## config.mk

```make
export PLATFORM = ihp-sg13g2
export DESIGN_NAME = bitbrick_seq_mul
export DESIGN_NICKNAME = d
export VERILOG_FILES = /design/src/rtl/bitbrick_pkg.sv /design/src/rtl/bitbrick_seq_mul_mul3b3b.sv /design/src/rtl/bitbrick_seq_mul.sv
export SDC_FILE = /design/constraint.sdc
export NUM_CORES = 1
export LEC_CHECK = 0
export ABC_AREA = 1
export BUFFER_PORTS_ARGS = -buffer_cell sg13g2_buf_2
export CAP_MARGIN = 10
export CORE_MARGIN = 25
export CORE_UTILIZATION = 40
export CTS_CLUSTER_SIZE = 8
export DETAILED_ROUTE_END_ITERATION = 7
export GPL_ROUTABILITY_DRIVEN = 0
export PLACE_DENSITY_LB_ADDON = 0.3
export SLEW_MARGIN = 10
export SYNTH_ARGS = -nofsm -noshare
export SYNTH_HDL_FRONTEND = slang
export SYNTH_SLANG_ARGS = --single-unit
```

## constraint.sdc

```tcl
create_clock -name clk -period 8.8 [get_ports clk]
set_input_delay 1.32 -clock clk [delete_from_list [all_inputs] [get_ports clk]]
set_output_delay 1.32 -clock clk [all_outputs]
set_load 0.05 [all_outputs]
```

## src/rtl/bitbrick_pkg.sv

```systemverilog
// Shared definitions for the sequential BitBrick multiplier: precision codes,
// controller states and digit-count helpers.
package bitbrick_pkg;

    localparam int ACC_W = 16;

    localparam logic [1:0] PREC_2B = 2'b00;
    localparam logic [1:0] PREC_4B = 2'b01;
    localparam logic [1:0] PREC_8B = 2'b10;

    typedef enum logic [1:0] {
        IDLE,
        RUN,
        DONE
    } state_t;

    // Number of 2-bit digits per operand; the reserved code behaves as 8-bit.
    function automatic logic [2:0] digit_count(input logic [1:0] prec);
        case (prec)
            PREC_2B: digit_count = 3'd1;
            PREC_4B: digit_count = 3'd2;
            default: digit_count = 3'd4;
        endcase
    endfunction

    function automatic logic [7:0] operand_mask(input logic [1:0] prec);
        case (prec)
            PREC_2B: operand_mask = 8'h03;
            PREC_4B: operand_mask = 8'h0F;
            default: operand_mask = 8'hFF;
        endcase
    endfunction

endpackage

```

## src/rtl/bitbrick_seq_mul_mul3b3b.sv

```systemverilog
// BitBrick: 3b x 3b signed multiplier; a 2-bit digit plus its sign-extension bit.
module bitbrick_seq_mul_mul3b3b (
    input  logic signed [2:0] x_i,
    input  logic signed [2:0] y_i,
    output logic signed [5:0] p_o
);

    assign p_o = x_i * y_i;

endmodule

```

## src/rtl/bitbrick_seq_mul.sv

```systemverilog
// Sequential precision-scalable multiplier: one BitBrick swept over digit pairs.
// Optional macro BITBRICK_SEQ_ZERO_BYPASS_EN skips RUN when a masked operand is zero.
module bitbrick_seq_mul
    import bitbrick_pkg::*;
#(
    parameter int ACC_W = 16
) (
    input  logic             clk,
    input  logic             rst,
    input  logic             in_valid,
    output logic             in_ready,
    input  logic [7:0]       a,
    input  logic [7:0]       b,
    input  logic             sign_a,
    input  logic             sign_b,
    input  logic [1:0]       prec,
    output logic             out_valid,
    input  logic             out_ready,
    output logic [ACC_W-1:0] result
);

    state_t           state_q, state_d;
    logic [7:0]       a_q, a_d, b_q, b_d;
    logic             sa_q, sa_d, sb_q, sb_d;
    logic [1:0]       prec_q, prec_d;
    logic [3:0]       cnt_q, cnt_d;
    logic [ACC_W-1:0] acc_q, acc_d;

    logic [2:0]        n_dig;
    logic [1:0]        i_dig, j_dig, top_dig;
    logic [3:0]        cnt_last;
    logic [1:0]        x_dig, y_dig;
    logic signed [2:0] x3, y3;
    logic signed [5:0] prod;
    logic [2:0]        dig_sum;
    logic [ACC_W-1:0]  pp_shifted;

    always_comb begin
        n_dig    = digit_count(prec_q);
        top_dig  = n_dig[1:0] - 2'd1;
        // 4*4 wraps to 0 in four bits, so the subtraction still yields 15.
        cnt_last = {1'b0, n_dig} * {1'b0, n_dig} - 4'd1;
        case (prec_q)
            PREC_2B: begin
                i_dig = 2'd0;
                j_dig = 2'd0;
            end
            PREC_4B: begin
                i_dig = {1'b0, cnt_q[0]};
                j_dig = {1'b0, cnt_q[1]};
            end
            default: begin
                i_dig = cnt_q[1:0];
                j_dig = cnt_q[3:2];
            end
        endcase
        x_dig      = a_q[{i_dig, 1'b0} +: 2];
        y_dig      = b_q[{j_dig, 1'b0} +: 2];
        x3         = {sa_q && (i_dig == top_dig) && x_dig[1], x_dig};
        y3         = {sb_q && (j_dig == top_dig) && y_dig[1], y_dig};
        dig_sum    = {1'b0, i_dig} + {1'b0, j_dig};
        pp_shifted = {{(ACC_W-6){prod[5]}}, prod} << {dig_sum, 1'b0};
    end

    bitbrick_seq_mul_mul3b3b u_brick (
        .x_i (x3),
        .y_i (y3),
        .p_o (prod)
    );

    always_comb begin
        state_d = state_q;
        a_d     = a_q;
        b_d     = b_q;
        sa_d    = sa_q;
        sb_d    = sb_q;
        prec_d  = prec_q;
        cnt_d   = cnt_q;
        acc_d   = acc_q;
        case (state_q)
            IDLE: begin
                if (in_valid) begin
                    a_d    = a;
                    b_d    = b;
                    sa_d   = sign_a;
                    sb_d   = sign_b;
                    prec_d = prec;
                    cnt_d  = '0;
                    acc_d  = '0;
`ifdef BITBRICK_SEQ_ZERO_BYPASS_EN
                    if (((a & operand_mask(prec)) == 8'h00) ||
                        ((b & operand_mask(prec)) == 8'h00))
                        state_d = DONE;
                    else
                        state_d = RUN;
`else
                    state_d = RUN;
`endif
                end
            end
            RUN: begin
                acc_d = acc_q + pp_shifted;
                cnt_d = cnt_q + 4'd1;
                if (cnt_q == cnt_last)
                    state_d = DONE;
            end
            DONE: begin
                if (out_ready)
                    state_d = IDLE;
            end
            default: state_d = IDLE;
        endcase
    end

    always_ff @(posedge clk) begin
        if (rst) begin
            state_q <= IDLE;
            a_q     <= '0;
            b_q     <= '0;
            sa_q    <= 1'b0;
            sb_q    <= 1'b0;
            prec_q  <= '0;
            cnt_q   <= '0;
            acc_q   <= '0;
        end else begin
            state_q <= state_d;
            a_q     <= a_d;
            b_q     <= b_d;
            sa_q    <= sa_d;
            sb_q    <= sb_d;
            prec_q  <= prec_d;
            cnt_q   <= cnt_d;
            acc_q   <= acc_d;
        end
    end

    assign in_ready  = (state_q == IDLE);
    assign out_valid = (state_q == DONE);
    assign result    = acc_q;

endmodule
```

## ihp-sg13g2_excerpts/config.mk

```make
# From ihp-sg13g2/config.mk (excerpt)
# A value set with ?= is a default, which the design's own settings replace.
export DONT_USE_CELLS += \
sg13g2_lgcp_1 \
sg13g2_sighold \
sg13g2_slgcp_1 \
sg13g2_dfrbp_2
export IO_PLACER_V ?= Metal2
export IO_PLACER_H ?= Metal3
export CORE_MARGIN ?= 17.5
export PLACE_DENSITY ?= 0.65
export MIN_ROUTING_LAYER    ?= Metal2
export MAX_ROUTING_LAYER    ?= Metal5
```

## ihp-sg13g2_excerpts/tech.lef

```lef
# From ihp-sg13g2/lef/sg13g2_tech.lef (excerpt)
LAYER Metal2
  TYPE ROUTING ;
  DIRECTION VERTICAL ;
  PITCH 0.48 ;
  WIDTH 0.20 ;
END Metal2
LAYER Metal3
  TYPE ROUTING ;
  DIRECTION HORIZONTAL ;
  PITCH 0.42 ;
  WIDTH 0.20 ;
END Metal3
LAYER Metal4
  TYPE ROUTING ;
  DIRECTION VERTICAL ;
  PITCH 0.48 ;
  WIDTH 0.20 ;
END Metal4
LAYER Metal5
  TYPE ROUTING ;
  DIRECTION HORIZONTAL ;
  PITCH 0.42 ;
  WIDTH 0.20 ;
END Metal5
# From ihp-sg13g2/lef/sg13g2_stdcell.lef (excerpt)
SITE CoreSite
  CLASS CORE ;
  SIZE 0.48 BY 3.78 ;
END CoreSite
```

## ihp-sg13g2_excerpts/setRC.tcl

```tcl
# From ihp-sg13g2/setRC.tcl (excerpt)
# kohm/um and pF/um, for estimates until the routed wires are extracted.
set_layer_rc -layer Metal2 -resistance 2.53519E-03 -capacitance 1.69121E-04
set_layer_rc -layer Metal3 -resistance 1.54329E-03 -capacitance 1.82832E-04
set_layer_rc -layer Metal4 -resistance 6.31424E-04 -capacitance 1.66454E-04
set_layer_rc -layer Metal5 -resistance 6.84051E-04 -capacitance 8.57431E-05
set_wire_rc -signal -resistance 2.07259E-03 -capacitance 1.73072E-04
set_wire_rc -clock -resistance 2.48603E-03 -capacitance 1.44812E-04
```

## ihp-sg13g2_excerpts/cells.lib

```liberty
/* Parts of the Liberty data used for synthesis and timing (excerpt, values as in the source). It
   holds, for a selection of cell families, the type with the most instances after synthesis of run
   1. It also covers part of the worst setup path after layout of run 1. Some of that path's arcs
   have their delay table, with only the index points near the path's slews and loads. Everything
   else is left out. */
/* ihp-sg13g2/lib/sg13g2_stdcell_typ_1p20V_25C.lib */
library (sg13g2_stdcell_typ_1p20V_25C) {
  delay_model : table_lookup;
  capacitive_load_unit (1,pf);
  leakage_power_unit : "1pW";
  time_unit : "1ns";
  voltage_unit : "1V";
  input_threshold_pct_fall : 50;
  input_threshold_pct_rise : 50;
  nom_temperature : 25;
  nom_voltage : 1.2;
  output_threshold_pct_fall : 50;
  output_threshold_pct_rise : 50;
  slew_lower_threshold_pct_fall : 20;
  slew_lower_threshold_pct_rise : 20;
  slew_upper_threshold_pct_fall : 80;
  slew_upper_threshold_pct_rise : 80;
  operating_conditions (sg13g2_stdcell_typ_1p20V_25C) {
    process : 1;
    temperature : 25;
    voltage : 1.2;
  }
  lu_table_template (TIMING_DELAY_7x7ds1) {
    variable_1 : input_net_transition;
    variable_2 : total_output_net_capacitance;
  }
  cell (sg13g2_a21oi_1) {
    area : 9.072;
    cell_leakage_power : 114.477;
    pin (Y) {
      direction : "output";
      function : "!((A1*A2)+B1)";
    }
    pin (A1) {
      direction : "input";
      capacitance : 0.00301392;
    }
    pin (A2) {
      direction : "input";
      capacitance : 0.00304949;
    }
    pin (B1) {
      direction : "input";
      capacitance : 0.00287829;
    }
  }
  cell (sg13g2_a21oi_2) {
    area : 14.5152;
    pin (Y) {
      direction : "output";
      function : "!((A1*A2)+B1)";
      timing () {
        related_pin : "A1";
        timing_sense : negative_unate;
        timing_type : combinational;
        cell_rise (TIMING_DELAY_7x7ds1) {
          index_1 ("0.0186, 0.0966, 0.174");
          index_2 ("0.001, 0.0468");
          values ( \
            "0.0426892, 0.17852", \
            "0.0672979, 0.210893", \
            "0.0802396, 0.238021" \
          );
        }
      }
    }
    pin (A1) {
      direction : "input";
      capacitance : 0.00581304;
    }
    pin (A2) {
      direction : "input";
      capacitance : 0.00608028;
    }
    pin (B1) {
      direction : "input";
      capacitance : 0.00564011;
    }
  }
  cell (sg13g2_buf_1) {
    area : 7.2576;
    pin (X) {
      direction : "output";
      function : "A";
      timing () {
        related_pin : "A";
        timing_sense : positive_unate;
        timing_type : combinational;
        cell_rise (TIMING_DELAY_7x7ds1) {
          index_1 ("0.0186, 0.0966, 0.174");
          index_2 ("0.039, 0.0648, 0.108");
          values ( \
            "0.158891, 0.230819, 0.350969", \
            "0.192875, 0.26469, 0.385024", \
            "0.214343, 0.286279, 0.406452" \
          );
        }
      }
    }
    pin (A) {
      direction : "input";
      capacitance : 0.00226339;
    }
  }
  cell (sg13g2_dfrbpq_1) {
    area : 48.9888;
    cell_leakage_power : 510.516;
    pin (Q) {
      direction : "output";
      function : "IQ";
      timing () {
        related_pin : "CLK";
        timing_sense : non_unate;
        timing_type : rising_edge;
        cell_rise (TIMING_DELAY_7x7ds1) {
          index_1 ("0.0186, 0.0966");
          index_2 ("0.039, 0.0648");
          values ( \
            "0.264872, 0.336742", \
            "0.303134, 0.374646" \
          );
        }
      }
    }
    pin (CLK) {
      direction : "input";
      capacitance : 0.00276968;
    }
    pin (D) {
      direction : "input";
      capacitance : 0.00141962;
    }
    pin (RESET_B) {
      direction : "input";
      capacitance : 0.00508666;
    }
    ff (IQ,IQN) {
      clear : "RESET_B'";
      clocked_on : "CLK";
      next_state : "D";
    }
  }
  cell (sg13g2_inv_1) {
    area : 5.4432;
    cell_leakage_power : 63.0032;
    pin (Y) {
      direction : "output";
      function : "!(A)";
    }
    pin (A) {
      direction : "input";
      capacitance : 0.00286745;
    }
  }
  cell (sg13g2_inv_2) {
    area : 7.2576;
    pin (Y) {
      direction : "output";
      function : "!(A)";
      timing () {
        related_pin : "A";
        timing_sense : negative_unate;
        timing_type : combinational;
        cell_fall (TIMING_DELAY_7x7ds1) {
          index_1 ("0.0186, 0.0966, 0.174");
          index_2 ("0.001, 0.0468");
          values ( \
            "0.0173028, 0.0716669", \
            "0.0342181, 0.117249", \
            "0.0429622, 0.15119" \
          );
        }
      }
    }
    pin (A) {
      direction : "input";
      capacitance : 0.00567488;
    }
  }
  cell (sg13g2_nand2_1) {
    area : 7.2576;
    cell_leakage_power : 81.2456;
    pin (Y) {
      direction : "output";
      function : "!(A*B)";
    }
    pin (A) {
      direction : "input";
      capacitance : 0.00288593;
    }
    pin (B) {
      direction : "input";
      capacitance : 0.00297812;
    }
  }
  cell (sg13g2_nand2_2) {
    area : 10.8864;
    pin (Y) {
      direction : "output";
      function : "!(A*B)";
      timing () {
        related_pin : "A";
        timing_sense : negative_unate;
        timing_type : combinational;
        cell_fall (TIMING_DELAY_7x7ds1) {
          index_1 ("0.0186, 0.0966");
          index_2 ("0.001, 0.0468, 0.078");
          values ( \
            "0.027759, 0.128487, 0.194985", \
            "0.0486642, 0.169885, 0.237191" \
          );
        }
      }
    }
    pin (A) {
      direction : "input";
      capacitance : 0.00559162;
    }
    pin (B) {
      direction : "input";
      capacitance : 0.00571313;
    }
  }
  cell (sg13g2_nand3_1) {
    area : 9.072;
    pin (Y) {
      direction : "output";
      function : "!(A*B*C)";
      timing () {
        related_pin : "B";
        timing_sense : negative_unate;
        timing_type : combinational;
        cell_rise (TIMING_DELAY_7x7ds1) {
          index_1 ("0.174, 0.3294");
          index_2 ("0.001, 0.0234, 0.039");
          values ( \
            "0.0721303, 0.171405, 0.220565", \
            "0.0919035, 0.226326, 0.287454" \
          );
        }
      }
    }
    pin (A) {
      direction : "input";
      capacitance : 0.00287977;
    }
    pin (B) {
      direction : "input";
      capacitance : 0.00300949;
    }
    pin (C) {
      direction : "input";
      capacitance : 0.00297917;
    }
  }
  cell (sg13g2_nor2_1) {
    area : 7.2576;
    pin (Y) {
      direction : "output";
      function : "!(A+B)";
      timing () {
        related_pin : "B";
        timing_sense : negative_unate;
        timing_type : combinational;
        cell_rise (TIMING_DELAY_7x7ds1) {
          index_1 ("0.0186, 0.0966");
          index_2 ("0.001, 0.0234");
          values ( \
            "0.0354437, 0.167884", \
            "0.0583183, 0.203188" \
          );
        }
      }
    }
    pin (A) {
      direction : "input";
      capacitance : 0.00304068;
    }
    pin (B) {
      direction : "input";
      capacitance : 0.00291906;
    }
  }
  cell (sg13g2_o21ai_1) {
    area : 9.072;
    cell_leakage_power : 126.64;
    pin (Y) {
      direction : "output";
      function : "!((A1+A2)*B1)";
    }
    pin (A1) {
      direction : "input";
      capacitance : 0.00337155;
    }
    pin (A2) {
      direction : "input";
      capacitance : 0.0033406;
    }
    pin (B1) {
      direction : "input";
      capacitance : 0.00320963;
    }
  }
}
```

After elaboration in Yosys (flattened, before gate mapping)
Index checks and enable logic that the tools add are counted.
Cells by class
  $add $sub $neg: 5
  multiply operators: 2
  equality and inequality tests: 9
  shift-type cells: 3
  mux-type cells: 11
  reductions and logical operators: 10
Operators with widths (count)
  16-bit case mux with 2 select lines: 1
  16-bit adder: 1
  16-bit 2-to-1 mux: 1
  8-bit by 4-bit variable part select with 2-bit output: 2
  16-bit by 4-bit << shifter with 16-bit output: 1
  2-bit case mux with 2 select lines: 2
  4-bit case mux with 2 select lines: 1
  3-bit by 3-bit multiplier with 6-bit output: 1
  2-bit 2-to-1 mux: 3
  2-bit case mux with 3 select lines: 1
  3-bit case mux with 2 select lines: 1
  4-bit by 1-bit adder with 4-bit output, second input constant: 1
  2-bit by 1-bit == test with 1-bit output, second input constant: 2
  2-bit == test: 2
  4-bit == test: 1
  1-bit logical AND: 4
  2-bit zero test: 2
  3-bit by 3-bit multiplier with 4-bit output: 1
  4-bit 2-to-1 mux: 1
  2-bit inequality test, second input constant: 2
  2-bit AND reduction: 2
  4-bit by 1-bit subtractor with 4-bit output, second input constant: 1
  2-bit by 2-bit adder with 3-bit output: 1
  3-bit AND reduction: 1
  other kinds (4): 4
Word-level totals
  bits in registers: 42
  word-level logic and storage cells: 48

Longest topological paths before layout
Gate-level depths: netlist of run 1.
  depth in word-level cells: 10
  mapped depth: 39
  gate-level depth less buffers: 38

Cells and area by module
Synthesis of run 1 repeated with hierarchy kept, for this count alone.
Second synthesis, totals
  cells, all modules: 462
  area total of the unflattened synthesis: 5626.4 µm²
By module, submodules not included
  bitbrick_seq_mul: times used 1, cells each 411, area an instance 5147.4 µm²
  bitbrick_seq_mul_mul3b3b: times used 1, cells each 51, area an instance 479.0 µm²

Worst setup path before layout of run 1
OpenSTA, ideal clock, no wires.
  path kind: register to register
  start point: register prec_q[1]
  end point: register acc_q[14] (netlist: result[14])
  arrival time: 2752 ps
  slack: 5924 ps
  stages on the path, launching flop included: 38
  path buffers: 1
  period minus slack after synthesis: 2876 ps
  path through: dfrbpq_1 > buf_16 > nor2_2 > inv_4 > nand2_2 > nand2_1 > nand2_2 > nand2_2 > inv_2 > nor2_2 > nand2_2 > inv_2 > nand3_1 > inv_2 > nor2_1 > xnor2_1 > xor2_1 > nand2_2 > [... 2 more ...] > nor2_1 > o21ai_1 > nand2_2 > nand3_1 > nand3_1 > nand3_1 > nand3_1 > nand2_2 > nand2_2 > nand2_2 > nand2_2 > nand2_2 > nand3_1 > nand2_2 > nand2_2 > nand2_2 > nand3_1 > a21oi_2
Between the ends
  cells in the longest elaborated chain, start to end: 10
  elaborated cells between the ends (all ways): 19
  those cells by class: 3 x add/sub; 1 x mul; 3 x eq/ne; 3 x shift; 4 x mux; 5 x reduce/logical
Ends and longest elaborated chain
  from (decl): RTL line bitbrick_seq_mul.sv:25  | logic [1:0] prec_q, prec_d;
  from (signal assigned): RTL line bitbrick_seq_mul.sv:131  | prec_q <= prec_d;
  2-bit by 1-bit == test with 1-bit output or 2-bit zero test (tied branches): RTL line bitbrick_pkg.sv:19, bitbrick_seq_mul.sv:43
  3-bit case mux with 2 select lines: RTL line bitbrick_pkg.sv:19  | case (prec)
  2-bit by 1-bit subtractor with 2-bit output: RTL line bitbrick_seq_mul.sv:40  | top_dig = n_dig[1:0] - 2'd1;
  2-bit == test (on tied branches): RTL line bitbrick_seq_mul.sv:59, bitbrick_seq_mul.sv:60
  1-bit logical AND (on tied branches) (2 in series): RTL line bitbrick_seq_mul.sv:59, bitbrick_seq_mul.sv:60
  3-bit by 3-bit multiplier with 6-bit output: RTL line bitbrick_seq_mul_mul3b3b.sv:8  | assign p_o = x_i * y_i;
  16-bit by 4-bit << shifter with 16-bit output (*): RTL line bitbrick_seq_mul.sv:62  | pp_shifted = {{(ACC_W-6){prod[5]}}, prod} << {dig_sum, 1'b0};
  16-bit adder (*): RTL line bitbrick_seq_mul.sv:102  | acc_d = acc_q + pp_shifted;
  16-bit case mux with 2 select lines (*): RTL line bitbrick_seq_mul.sv:80  | case (state_q)
  to (signal assigned): RTL line bitbrick_seq_mul.sv:124  | acc_q <= '0;
  to (signal assigned): RTL line bitbrick_seq_mul.sv:133  | acc_q <= acc_d;
  to (decl): RTL line bitbrick_seq_mul.sv:27  | logic [ACC_W-1:0] acc_q, acc_d;
Mark *: on every way between the ends. The rest lies on a longest branch, timed or not.
A chain may end at the register's enable or synchronous reset.

Worst setup path after layout of run 1
  start point: register prec_q[1]
  end point: register acc_q[15] (netlist: result[15])
The elaborated chain is that of the path after synthesis.

Use of the excerpt's cells after synthesis of run 1
Instances and area
  nand2_1: count 89, total area 645.9 µm²
  a21oi_1: count 61, total area 553.4 µm²
  inv_1: count 61, total area 332.0 µm²
  nand3_1: count 43, total area 390.1 µm²
  dfrbpq_1: count 42, total area 2057.5 µm²
  o21ai_1: count 42, total area 381.0 µm²
  nand2_2: count 31, total area 337.5 µm²
  nor2_1: count 21, total area 152.4 µm²
  buf_1: count 12, total area 87.1 µm²
  a21oi_2: count 5, total area 72.6 µm²
  inv_2: count 4, total area 29.0 µm²
  other types (20): count 52, total area 667.6 µm²
  all cells: count 463, total area 5706.2 µm²

Slew, load and delay along the final worst setup path of run 1
Extracted parasitics: loads include the wires, and delays are computed at the effective capacitance, not at the whole load.
Launch
  path kind: register to register
  clock arrival at the launching flip-flop: 0.2292 ns
Arcs
  dfrbpq_1: timing arc CLK->Q, edges rise->rise, input wire delay 0.0000 ns, input slew 0.0444 ns, load capacitance 0.0521 pF, arc delay 0.3137 ns, output arrival 0.5429 ns
  nor2_2: timing arc A->Y, edges rise->fall, input wire delay 0.0004 ns, input slew 0.2154 ns, load capacitance 0.0215 pF, arc delay 0.1253 ns, output arrival 0.6687 ns
  inv_4: timing arc A->Y, edges fall->rise, input wire delay 0.0002 ns, input slew 0.0853 ns, load capacitance 0.0080 pF, arc delay 0.0359 ns, output arrival 0.7048 ns
  buf_1: timing arc A->X, edges rise->rise, input wire delay 0.0000 ns, input slew 0.0276 ns, load capacitance 0.0393 pF, arc delay 0.1632 ns, output arrival 0.8680 ns
  nand2_2: timing arc B->Y, edges rise->fall, input wire delay 0.0007 ns, input slew 0.1653 ns, load capacitance 0.0251 pF, arc delay 0.1371 ns, output arrival 1.0059 ns
  nand2_1: timing arc A->Y, edges fall->rise, input wire delay 0.0002 ns, input slew 0.0995 ns, load capacitance 0.0046 pF, arc delay 0.0579 ns, output arrival 1.0640 ns
  nand3_1: timing arc A->Y, edges rise->fall, input wire delay 0.0000 ns, input slew 0.0438 ns, load capacitance 0.0137 pF, arc delay 0.1317 ns, output arrival 1.1957 ns
  nand2_2: timing arc A->Y, edges fall->rise, input wire delay 0.0002 ns, input slew 0.1346 ns, load capacitance 0.0186 pF, arc delay 0.0827 ns, output arrival 1.2786 ns
  nand4_1: timing arc A->Y, edges rise->fall, input wire delay 0.0002 ns, input slew 0.0661 ns, load capacitance 0.0148 pF, arc delay 0.1860 ns, output arrival 1.4648 ns
  nand3_1: timing arc B->Y, edges fall->rise, input wire delay 0.0002 ns, input slew 0.1991 ns, load capacitance 0.0217 pF, arc delay 0.1722 ns, output arrival 1.6372 ns
  inv_2: timing arc A->Y, edges rise->fall, input wire delay 0.0002 ns, input slew 0.1376 ns, load capacitance 0.0072 pF, arc delay 0.0518 ns, output arrival 1.6893 ns
  nor2_1: timing arc B->Y, edges fall->rise, input wire delay 0.0001 ns, input slew 0.0354 ns, load capacitance 0.0056 pF, arc delay 0.0683 ns, output arrival 1.7576 ns
  [... 11 more ...]
  nand3_1: timing arc A->Y, edges rise->fall, input wire delay 0.0001 ns, input slew 0.0702 ns, load capacitance 0.0064 pF, arc delay 0.0954 ns, output arrival 2.9909 ns
  nand2_2: timing arc A->Y, edges fall->rise, input wire delay 0.0001 ns, input slew 0.0813 ns, load capacitance 0.0130 pF, arc delay 0.0577 ns, output arrival 3.0486 ns
  nand2_2: timing arc A->Y, edges rise->fall, input wire delay 0.0002 ns, input slew 0.0544 ns, load capacitance 0.0183 pF, arc delay 0.0787 ns, output arrival 3.1275 ns
  nand2_2: timing arc A->Y, edges fall->rise, input wire delay 0.0002 ns, input slew 0.0689 ns, load capacitance 0.0078 pF, arc delay 0.0446 ns, output arrival 3.1723 ns
  nand3_1: timing arc A->Y, edges rise->fall, input wire delay 0.0000 ns, input slew 0.0348 ns, load capacitance 0.0118 pF, arc delay 0.1158 ns, output arrival 3.2881 ns
  nand2_2: timing arc A->Y, edges fall->rise, input wire delay 0.0002 ns, input slew 0.1176 ns, load capacitance 0.0062 pF, arc delay 0.0524 ns, output arrival 3.3408 ns
  nand2_2: timing arc A->Y, edges rise->fall, input wire delay 0.0000 ns, input slew 0.0408 ns, load capacitance 0.0108 pF, arc delay 0.0566 ns, output arrival 3.3973 ns
  nand2_2: timing arc A->Y, edges fall->rise, input wire delay 0.0001 ns, input slew 0.0462 ns, load capacitance 0.0104 pF, arc delay 0.0423 ns, output arrival 3.4397 ns
  nand2_2: timing arc A->Y, edges rise->fall, input wire delay 0.0001 ns, input slew 0.0358 ns, load capacitance 0.0046 pF, arc delay 0.0406 ns, output arrival 3.4804 ns
  nand2_1: timing arc A->Y, edges fall->rise, input wire delay 0.0000 ns, input slew 0.0348 ns, load capacitance 0.0039 pF, arc delay 0.0359 ns, output arrival 3.5163 ns
  nand3_1: timing arc A->Y, edges rise->fall, input wire delay 0.0000 ns, input slew 0.0306 ns, load capacitance 0.0068 pF, arc delay 0.0833 ns, output arrival 3.5996 ns
  a21oi_2: timing arc A1->Y, edges fall->rise, input wire delay 0.0000 ns, input slew 0.0882 ns, load capacitance 0.0022 pF, arc delay 0.0682 ns, output arrival 3.6679 ns
End of the path
  arrival time: 3.6679 ns
  required time: 8.9111 ns
  slack: 5.2432 ns

==> flow_metrics.tcl, run 1 <==
set metrics [dict create \
    status "finished, final reports clean" \
    vdd_drop_max_mv 1.05 \
    avgRoutedWirePerCell_um 18.8 \
    setup_slack_ns 5.24 \
    ioPinCount 42 \
    fin_util 0.464 \
    grt_pass1_wl_um 17400 \
    setup_tns_ns 0 \
    reg2reg_depth 34 \
    ys_top_cells_by_area "dfrbpq_1 (36%), nand2_1 (11%), a21oi_1 (9.7%), nand3_1 (6.8%), o21ai_1 (6.7%)" \
    crit_top_cell "nand2_2" \
    antenna_found_initial 0 \
    clock.fmax_mhz 281 \
    antenna_cells 0 \
    initial_core_util 0.411 \
    cp-end-kind "flop" \
    fanout_violations 0 \
    worstSetupPathType "flop to flop" \
    dpl_worst_slack_ns 5.31 \
    yosysSeqAreaShare 0.361 \
    dieArea_mm2 0.0287 \
    critPathSlowestCell "dfrbpq_1" \
    route.detailed.drc 0 \
    grtUsageTotal 0.0517 \
    postLayoutCellArea_mm2 0.00644 \
    yosys_warnings 1 \
    port_buffers 41 \
    syn_inst 463 \
    slew_headroom 0.894 \
    grt_overflow 0 \
    tapCellCount 0 \
    cts_tree "built" \
    syn_area_per_cell_um2 12.3 \
    maxSlewViolCount 0 \
    p_per_area_mw_per_mm2 67.1 \
    rsz0062_at_grt "no" \
    drtAntennaViolNets 0 \
    grt_max_degree 9 \
    drive_gt1_frac 0.173 \
    crit_path_start_kind "flop" \
    grt_pass1_vias 3059 \
    synth_cell_types 31 \
    required_ns 8.91 \
    dr_total_vias 3015 \
    fillers 904 \
    max_stage_delay_ns 0.31 \
    synthToLayoutAreaGrowth_pct 12.9 \
    core_mm2 0.0139 \
    leakage_nw 480 \
    dp_hpwl_um 8770 \
    cts_hold_buf 0 \
    root_buffer "buf_4" \
    hold_viol 0 \
    clkSinkCount 42 \
    path_clk_slew_ns 0.05 \
    num_rows 31 \
    post-route-min-period_ns 3.56 \
    die_h_um 169 \
    syn-cell-area_mm2 0.00571 \
    fin_crit_sh 0.404 \
    r2r_start "prec_q[1]" \
    finalSetupViolCount 0 \
    tightest_slew_ns 0.266 \
    hold_path_class "flop to flop" \
    postCtsResizedCells 0 \
    finalNetCount 581 \
    crit_fanout 8 \
    holdCritStartpoint "a_q[6]" \
    ys_seq_elements 42 \
    vias_per_cell 5.37 \
    postCtsSetupBuffers 0 \
    die_w_um 169 \
    drt-pass1-iter-count 4 \
    clk_path_buf_depth 2 \
    placed_area_mm2 0.00628 \
    finClkSkew_ns 0.00386 \
    synth_largest_area_cell "dfrbpq_1" \
    clock_latency_ns 0.23 \
    routed_wl_um 10500 \
    synthDominantCellAreaShare 0.361 \
    cp-startpoint "prec_q[1]" \
    drv_cap 0 \
    crit_arrival_ns 3.67 \
    whs_path_depth 2 \
    drt_iter0_drc 122 \
    htreeDepth 3 \
    cts_buffers 9 \
    whs_ns 0.296 \
]
## cell usage after synthesis
cell type	instances
inv_1	61
inv_2	4
nor3_1	2
xnor2_1	6
nor2_2	4
inv_8	1
o21ai_1	42
dfrbpq_1	42
a21oi_1	61
xor2_1	3
nand3_1	43
nand2b_1	8
or2_2	1
buf_16	2
and2_1	2
nor2_1	21
nand3b_1	6
nand2_2	31
a21oi_2	5
nand2_1	89
buf_1	12
nor2b_1	4
inv_4	1
nand4_1	2
or2_1	2
a21o_1	2
tiehi	1
a22oi_1	2
buf_4	1
buf_8	1
buf_2	1
## cells in the final DEF, fill, tap and decap left out, types with 2 or more instances in the layout
cell type,count
nand2_1,89
inv_1,67
a21oi_1,61
nand3_1,43
o21ai_1,42
dfrbpq_1,42
tiehi,42
buf_2,41
nand2_2,31
nor2_1,21
buf_1,18
buf_4,9
nand2b_1,8
xnor2_1,6
nand3b_1,6
a21oi_2,5
nor2_2,4
nor2b_1,4
inv_2,4
xor2_1,3
nor3_1,2
a22oi_1,2
nand4_1,2
a21o_1,2
and2_1,2
or2_1,2
## worst max-delay path: cells and delay by family (launching register included)
family	cells	cell delay (ns)
AOI/OAI and AO/OA	2	0.24
xor gates and xnor gates	2	0.27
buffers and inverters	3	0.25
DFF	1	0.31
and+or+nand+nor	27	2.38
## routing by layer
layer | wire (um) | track usage
Metal5 | 0 | 0
Metal3 | 4600 | 0.0806
Metal2 | 5700 | 0.132
Metal4 | 243 | 0
## final timing paths
| check | slack [ns] | endpoint |
|---|---|---|
| worst max-delay path | 5.24 | result[15] |
| worst min-delay path | 0.30 | a_q[6] |
| worst max register to register | 5.24 | result[15] |
| worst min register to register | 0.30 | a_q[6] |
## sequential cells by signal (all words and copies together) (netlist names)
name / cells
cnt_q: 4
sa_q: 1
state_q: 2
prec_q: 2
a_q: 8
sb_q: 1
result: 16
b_q: 8
## stage by stage
| stage | cells | total power [W] |
|---|---|---|
| 2_1_floorplan | 504 | 0.000332 |
| 3_3_place_gp | 546 | 0.000347 |
| 3_5_place_dp | 546 | 0.000348 |
| 4_1_cts | 561 | 0.000436 |
| 5_1_grt | 561 | 0.000453 |
| 6_report | 561 | 0.000433 |
## layout make-up
class | count | area, um^2 | area share
tie cells | 42 | 305 | 0.0473
flip-flops and latches | 42 | 2060 | 0.319
inverters | 67 | 390 | 0.0605
multi-input cells | 336 | 3030 | 0.470
repair buffers | 59 | 503 | 0.0780
clock inverters | 6 | 32.7 | 0.00507
clock buffers | 9 | 131 | 0.0203
## cell families (layout without fill, tap and decap cells)
group                  Yosys count  in the layout  share of synthesized area
flip-flops                      42             42                      0.361
AO/OA/AOI/OAI                  112            112                      0.185
AND/OR/NAND/NOR                215            215                      0.323
XOR/XNOR                         9              9                     0.0229
buffers and inverters           84            141                      0.108
other                            1             42                    0.00127
## power breakdown
part	internal (W)	switching [W]
clock	0.0000397	0.0000480
combinational	0.0000217	0.0000450
sequential	0.000273	0.00000503
total	0.000334	0.0000980
(Power assumes the default switching activity.)
==> run 2: changes to the inputs <==
==> constraint.sdc (replaced) <==
create_clock -name clk -period 3.38 [get_ports clk]
set_input_delay 0.507 -clock clk [delete_from_list [all_inputs] [get_ports clk]]
set_output_delay 0.507 -clock clk [all_outputs]
set_load 0.05 [all_outputs]
==> run 2 against run 1 <==
  * Utilization is 2.2 points higher
  * Critical endpoint is now result[9]
  * Largest cell class unchanged
  * Sequential power rose to 2.6 times the previous value
  * Via count increased by 4.2%
  * Critical path type unchanged
==> flow_metrics.tcl, run 2 (synthesized netlist as in run 1, its figures left out) <==
set metrics [dict create \
    final_common_cell "nand2_1" \
    synthToLayoutAreaGrowth_pct 18.4 \
    slew_headroom 0.898 \
    post-route-min-period_ns 3.19 \
    max_stage_delay_ns 0.25 \
    core_mm2 0.0139 \
    clkSinkCount 42 \
    clk_path_buf_depth 2 \
    setup_slack_ns 0.187 \
    die_w_um 169 \
    antenna_cells 0 \
    largest_reg_flops 16 \
    cts_tree "built" \
    fin_cells 594 \
    finalSetupViolCount 0 \
    required_ns 3.49 \
    dieArea_mm2 0.0287 \
    leakage_nw 472 \
    grt_pass1_wl_um 17500 \
    clock.fmax_mhz 313 \
    initial_core_util 0.411 \
    grt_max_degree 9 \
    crit_top_cell "nand3_1" \
    cts_buffers 9 \
    grtUsageTotal 0.0522 \
    die_h_um 169 \
    rrSetupSlack_ns 0.19 \
    crit_fanout 5 \
    port_buffers 41 \
    cp-end-kind "flop" \
    reg2reg_depth 34 \
    avgRoutedWirePerCell_um 18.3 \
    drt_iter0_drc 174 \
    ioPinCount 42 \
    grt_pass1_vias 2984 \
    fanout_violations 0 \
    critPathSlowestCell "dfrbpq_2" \
    vias_per_cell 5.29 \
    tapCellCount 0 \
    r2r_start "prec_q[1]" \
    whs_ns 0.300 \
    antenna_found_initial 0 \
    rsz0062_at_grt "yes" \
    p_per_area_mw_per_mm2 168 \
    vdd_drop_max_mv 2.88 \
    fin_crit_sh 0.945 \
    drv_cap 0 \
    finClkSkew_ns 0.00718 \
    finalNetCount 614 \
    route.detailed.drc 0 \
    crit_arrival_ns 3.31 \
    crit_path_start_kind "flop" \
    dpl_worst_slack_ns 0.0600 \
    routed_wl_um 10900 \
    clock_latency_ns 0.24 \
    path_clk_slew_ns 0.05 \
    cts_hold_buf 0 \
    hold_viol 0 \
    worstSetupPathType "flop to flop" \
    dr_total_vias 3141 \
    endpoint "result[9]" \
    hold_path_class "flop to flop" \
    dp_hpwl_um 8580 \
    cp-startpoint "prec_q[1]" \
    htreeDepth 3 \
    final_cell_mix "nand2_1 (85), inv_1 (66), a21oi_1 (57)" \
    r2r_end "result[9]" \
    tightest_slew_ns 0.256 \
    fin_util 0.486 \
    num_rows 31 \
    maxSlewViolCount 0 \
    drt-pass1-iter-count 4 \
    status "finished, final reports clean" \
    grt_overflow 0 \
    drive_gt1_frac 0.192 \
    setup_tns_ns 0 \
    dp.cells 547 \
    root_buffer "buf_4" \
    drtAntennaViolNets 0 \
]
==> run 2: cell count changes in the layout (fill, tap and decap cells not counted), moves of 2 or more <==
cell,delta
nor2_1,-3
nand2_2,+4
dfrbpq_1,-2
buf_1,+30
nor2_2,+3
a21oi_2,+4
nand2_1,-4
dfrbpq_2,+2
a21oi_1,-4
buf_2,+2
==> run 2: worst max-delay path: cells and delay by family, from the launching register on <==
kind	cells	cell delay [ns]
AO/OA/AOI/OAI	2	0.20
flip-flops	1	0.25
XOR/XNOR	3	0.34
buffers and inverters	10	0.69
AND/OR/NAND/NOR	19	1.59
==> run 2: worst min-delay path by stage <==
stage,from,end,slack (ns),cells past startpoint
2_1_floorplan,a_q[0],a_q[0],0.27,2
3_3_place_gp,b_q[6],b_q[6],0.28,2
6_report,b_q[3],b_q[3],0.30,2
3_5_place_dp,a_q[6],a_q[6],0.29,2
4_1_cts,b_q[2],b_q[2],0.30,2
5_1_grt,b_q[2],b_q[2],0.31,2
==> run 2: cell type report <==
type,instances,area [um^2]
fillers,860,7140
multi-input cells,336,3070
flip-flops and latches,42,2060
inverters,67,392
repair buffers,92,762
tie cells,42,305
clock inverters,6,32.7
clock buffers,9,131
==> run 2: through the flow <==
step	area, um^2	total power [W]
2_1_floorplan	6000	0.000866
3_3_place_gp	6290	0.000902
3_5_place_dp	6290	0.000906
4_1_cts	6450	0.00113
5_1_grt	6760	0.00119
6_report	6760	0.00113
==> run 2: report_power, final <==
group | internal [W] | switching, W
logic | 0.0000624 | 0.000121
registers | 0.000711 | 0.0000130
clock network | 0.000103 | 0.000121
total | 0.000876 | 0.000255
==> run 2: per-layer routing <==
layer	vias up	GRT usage	wire, um
Metal5	-	0	1
Metal4	2	0.00110	378
Metal3	70	0.0800	4660
Metal2	1326	0.134	5820
Metal1	1743	-	-
==> run 2: what timing repair did <==
| action | CTS | global route |
|---|---|---|
| hold endpoints to repair | 0 | 0 |
| endpoints found under the setup margin | 0 | 6 |
| gates resized for setup | 0 | 15 |
| setup buffers | 0 | 32 |
==> run 3: changes to the inputs <==
--- a/config.mk
+++ b/config.mk
@@ -6,14 +6,15 @@
 export NUM_CORES = 1
 export LEC_CHECK = 0
 export ABC_AREA = 1
-export BUFFER_PORTS_ARGS = -buffer_cell sg13g2_buf_2
+export BUFFER_PORTS_ARGS = -buffer_cell sg13g2_buf_4
 export CAP_MARGIN = 10
-export CORE_MARGIN = 25
+export CORE_MARGIN = 20
 export CORE_UTILIZATION = 40
 export CTS_CLUSTER_SIZE = 8
 export DETAILED_ROUTE_END_ITERATION = 7
 export GPL_ROUTABILITY_DRIVEN = 0
 export PLACE_DENSITY_LB_ADDON = 0.3
+export SETUP_SLACK_MARGIN = 0.3
 export SLEW_MARGIN = 10
 export SYNTH_ARGS = -nofsm -noshare
 export SYNTH_HDL_FRONTEND = slang
==> run 3 against run 2 <==
  * Critical path depth is 1 higher
  * Register-to-register slack worse by 0.14 ns
  * Worst hold slack worse by 0.0033 ns
  * Final cell count is 3.2% higher
  * Combinational power is 9% higher
  * Design area is 5.6% higher
  * Critical endpoint is now result[5]
==> flow_metrics.tcl, run 3 (synthesized netlist as in run 1, its figures left out) <==
set metrics [dict create \
    crit_path_start_kind "flop" \
    routed_wl_um 11400 \
    status "finished, final reports clean" \
    crit_top_cell "buf_1" \
    clkSinkCount 42 \
    p_per_area_mw_per_mm2 162 \
    tightest_slew_ns 0.199 \
    vdd_drop_max_mv 3.84 \
    required_ns 3.48 \
    holdCritStartpoint "b_q[2]" \
    route.detailed.drc 0 \
    drive_gt1_frac 0.188 \
    cts_buffers 9 \
    finalSetupViolCount 0 \
    clock.fmax_mhz 300 \
    path_buf_inv 17 \
    core_mm2 0.0135 \
    hold_viol 0 \
    tapCellCount 0 \
    die_w_um 159 \
    dr_total_vias 3347 \
    clock_latency_ns 0.23 \
    vias_per_cell 5.46 \
    leakage_nw 429 \
    grtUsageTotal 0.0588 \
    ioPinCount 42 \
    drv_cap 0 \
    crit_arrival_ns 3.44 \
    cp-startpoint "prec_q[1]" \
    final_common_cell "nand2_1" \
    antenna_cells 0 \
    final_cell_mix "nand2_1 (84), inv_1 (66), buf_1 (65)" \
    grt_max_degree 9 \
    register_area_mm2 0.00206 \
    cpLargestDelayFamily "simple AND/OR/NAND/NOR gates" \
    drtAntennaViolNets 0 \
    synthToLayoutAreaGrowth_pct 25.0 \
    avgRoutedWirePerCell_um 18.6 \
    root_buffer "buf_4" \
    grt_overflow 0 \
    hold_path_class "flop to flop" \
    maxSlewViolCount 0 \
    dp.cells 545 \
    setup_tns_ns 0 \
    r2r_start "prec_q[1]" \
    grt_pass1_wl_um 17800 \
    cp-end-kind "flop" \
    fillers 822 \
    finalNetCount 633 \
    setup_slack_ns 0.0428 \
    finClkSkew_ns 0.00719 \
    clk_path_buf_depth 2 \
    cts_hold_buf 0 \
    grt_pass1_vias 3113 \
    die_h_um 159 \
    critPathSlowestCell "dfrbpq_2" \
    fanout_violations 0 \
    dp_hpwl_um 8440 \
    drt-pass1-iter-count 4 \
    cts_tree "built" \
    post-route-min-period_ns 3.34 \
    rsz0062_at_grt "yes" \
    num_rows 30 \
    drt_iter0_drc 124 \
    crit_fanout 6 \
    path_clk_slew_ns 0.05 \
    fin_cells 613 \
    worstSetupPathType "flop to flop" \
    max_stage_delay_ns 0.24 \
    antenna_found_initial 0 \
    dpl_worst_slack_ns 0.0597 \
    multi_input_area_mm2 0.00307 \
    dieArea_mm2 0.0254 \
    largest_reg_flops 16 \
    initial_core_util 0.423 \
    htreeDepth 3 \
    slew_headroom 0.921 \
    fin_crit_sh 0.987 \
    port_buffers 41 \
]
==> run 3: changes by cell type in the layout (fill, tap and decap cells not counted), sizes merged <==
| cell | change |
|---|---|
| buf | +19 |
==> run 3: repair_timing <==
action	4_1_cts	5_1_grt
setup endpoints to repair	5	8
pin swaps	10	17
setup buffers	23	30
gates resized for setup	5	12
==> run 3: area by class of cell <==
| type | count | area share |
|---|---|---|
| inverter | 67 | 0.0549 |
| clock inverter | 6 | 0.00458 |
| multi-input combinational | 336 | 0.430 |
| clock buffer | 9 | 0.0183 |
| tie | 42 | 0.0427 |
| sequential | 42 | 0.289 |
| timing repair buffer | 111 | 0.161 |
==> run 3: worst paths after layout <==
kind / endpoint / slack [ns] / depth (start not counted)
worst min register to register: b_q[2] / 0.30 / 2
worst max register to register: result[5] / 0.04 / 35
worst max-delay path: result[5] / 0.04 / 35
worst min-delay path: b_q[2] / 0.30 / 2
==> run 3: report_power, final <==
part,switching (W),internal [W]
clock,0.000125,0.000103
combinational,0.000125,0.0000765
sequential,0.0000129,0.000710
total,0.000263,0.000890
==> run 3: stage by stage <==
stage,total power (W),instance area (um^2),hold slack [ns],utilization
finish,0.00115,7130,0.296,0.528
global route,0.00121,7130,0.317,0.528
CTS,0.00115,6860,0.296,0.508
detailed placement,0.000913,6500,0.281,0.481
global placement,0.000910,6500,0.281,0.481
floorplan,0.000866,6000,0.266,-
==> run 3: worst register-to-register path, delay by kind of cell, from the launching register on <==
family                    cells  stage delay, ns
buffers and inverters        17            1.28
and+or+nand+nor              14            1.34
DFF                           1            0.24
AOI/OAI and AO/OA             3            0.25
xor gates and xnor gates      1            0.12
==> run 3: per-layer routing <==
metal | GRT usage | vias up | wire (um)
Metal4 | 0 | 8 | 562
Metal3 | 0.0933 | 113 | 4810
Metal5 | 0 | - | 45
Metal1 | - | 1777 | -
Metal2 | 0.148 | 1449 | 6000
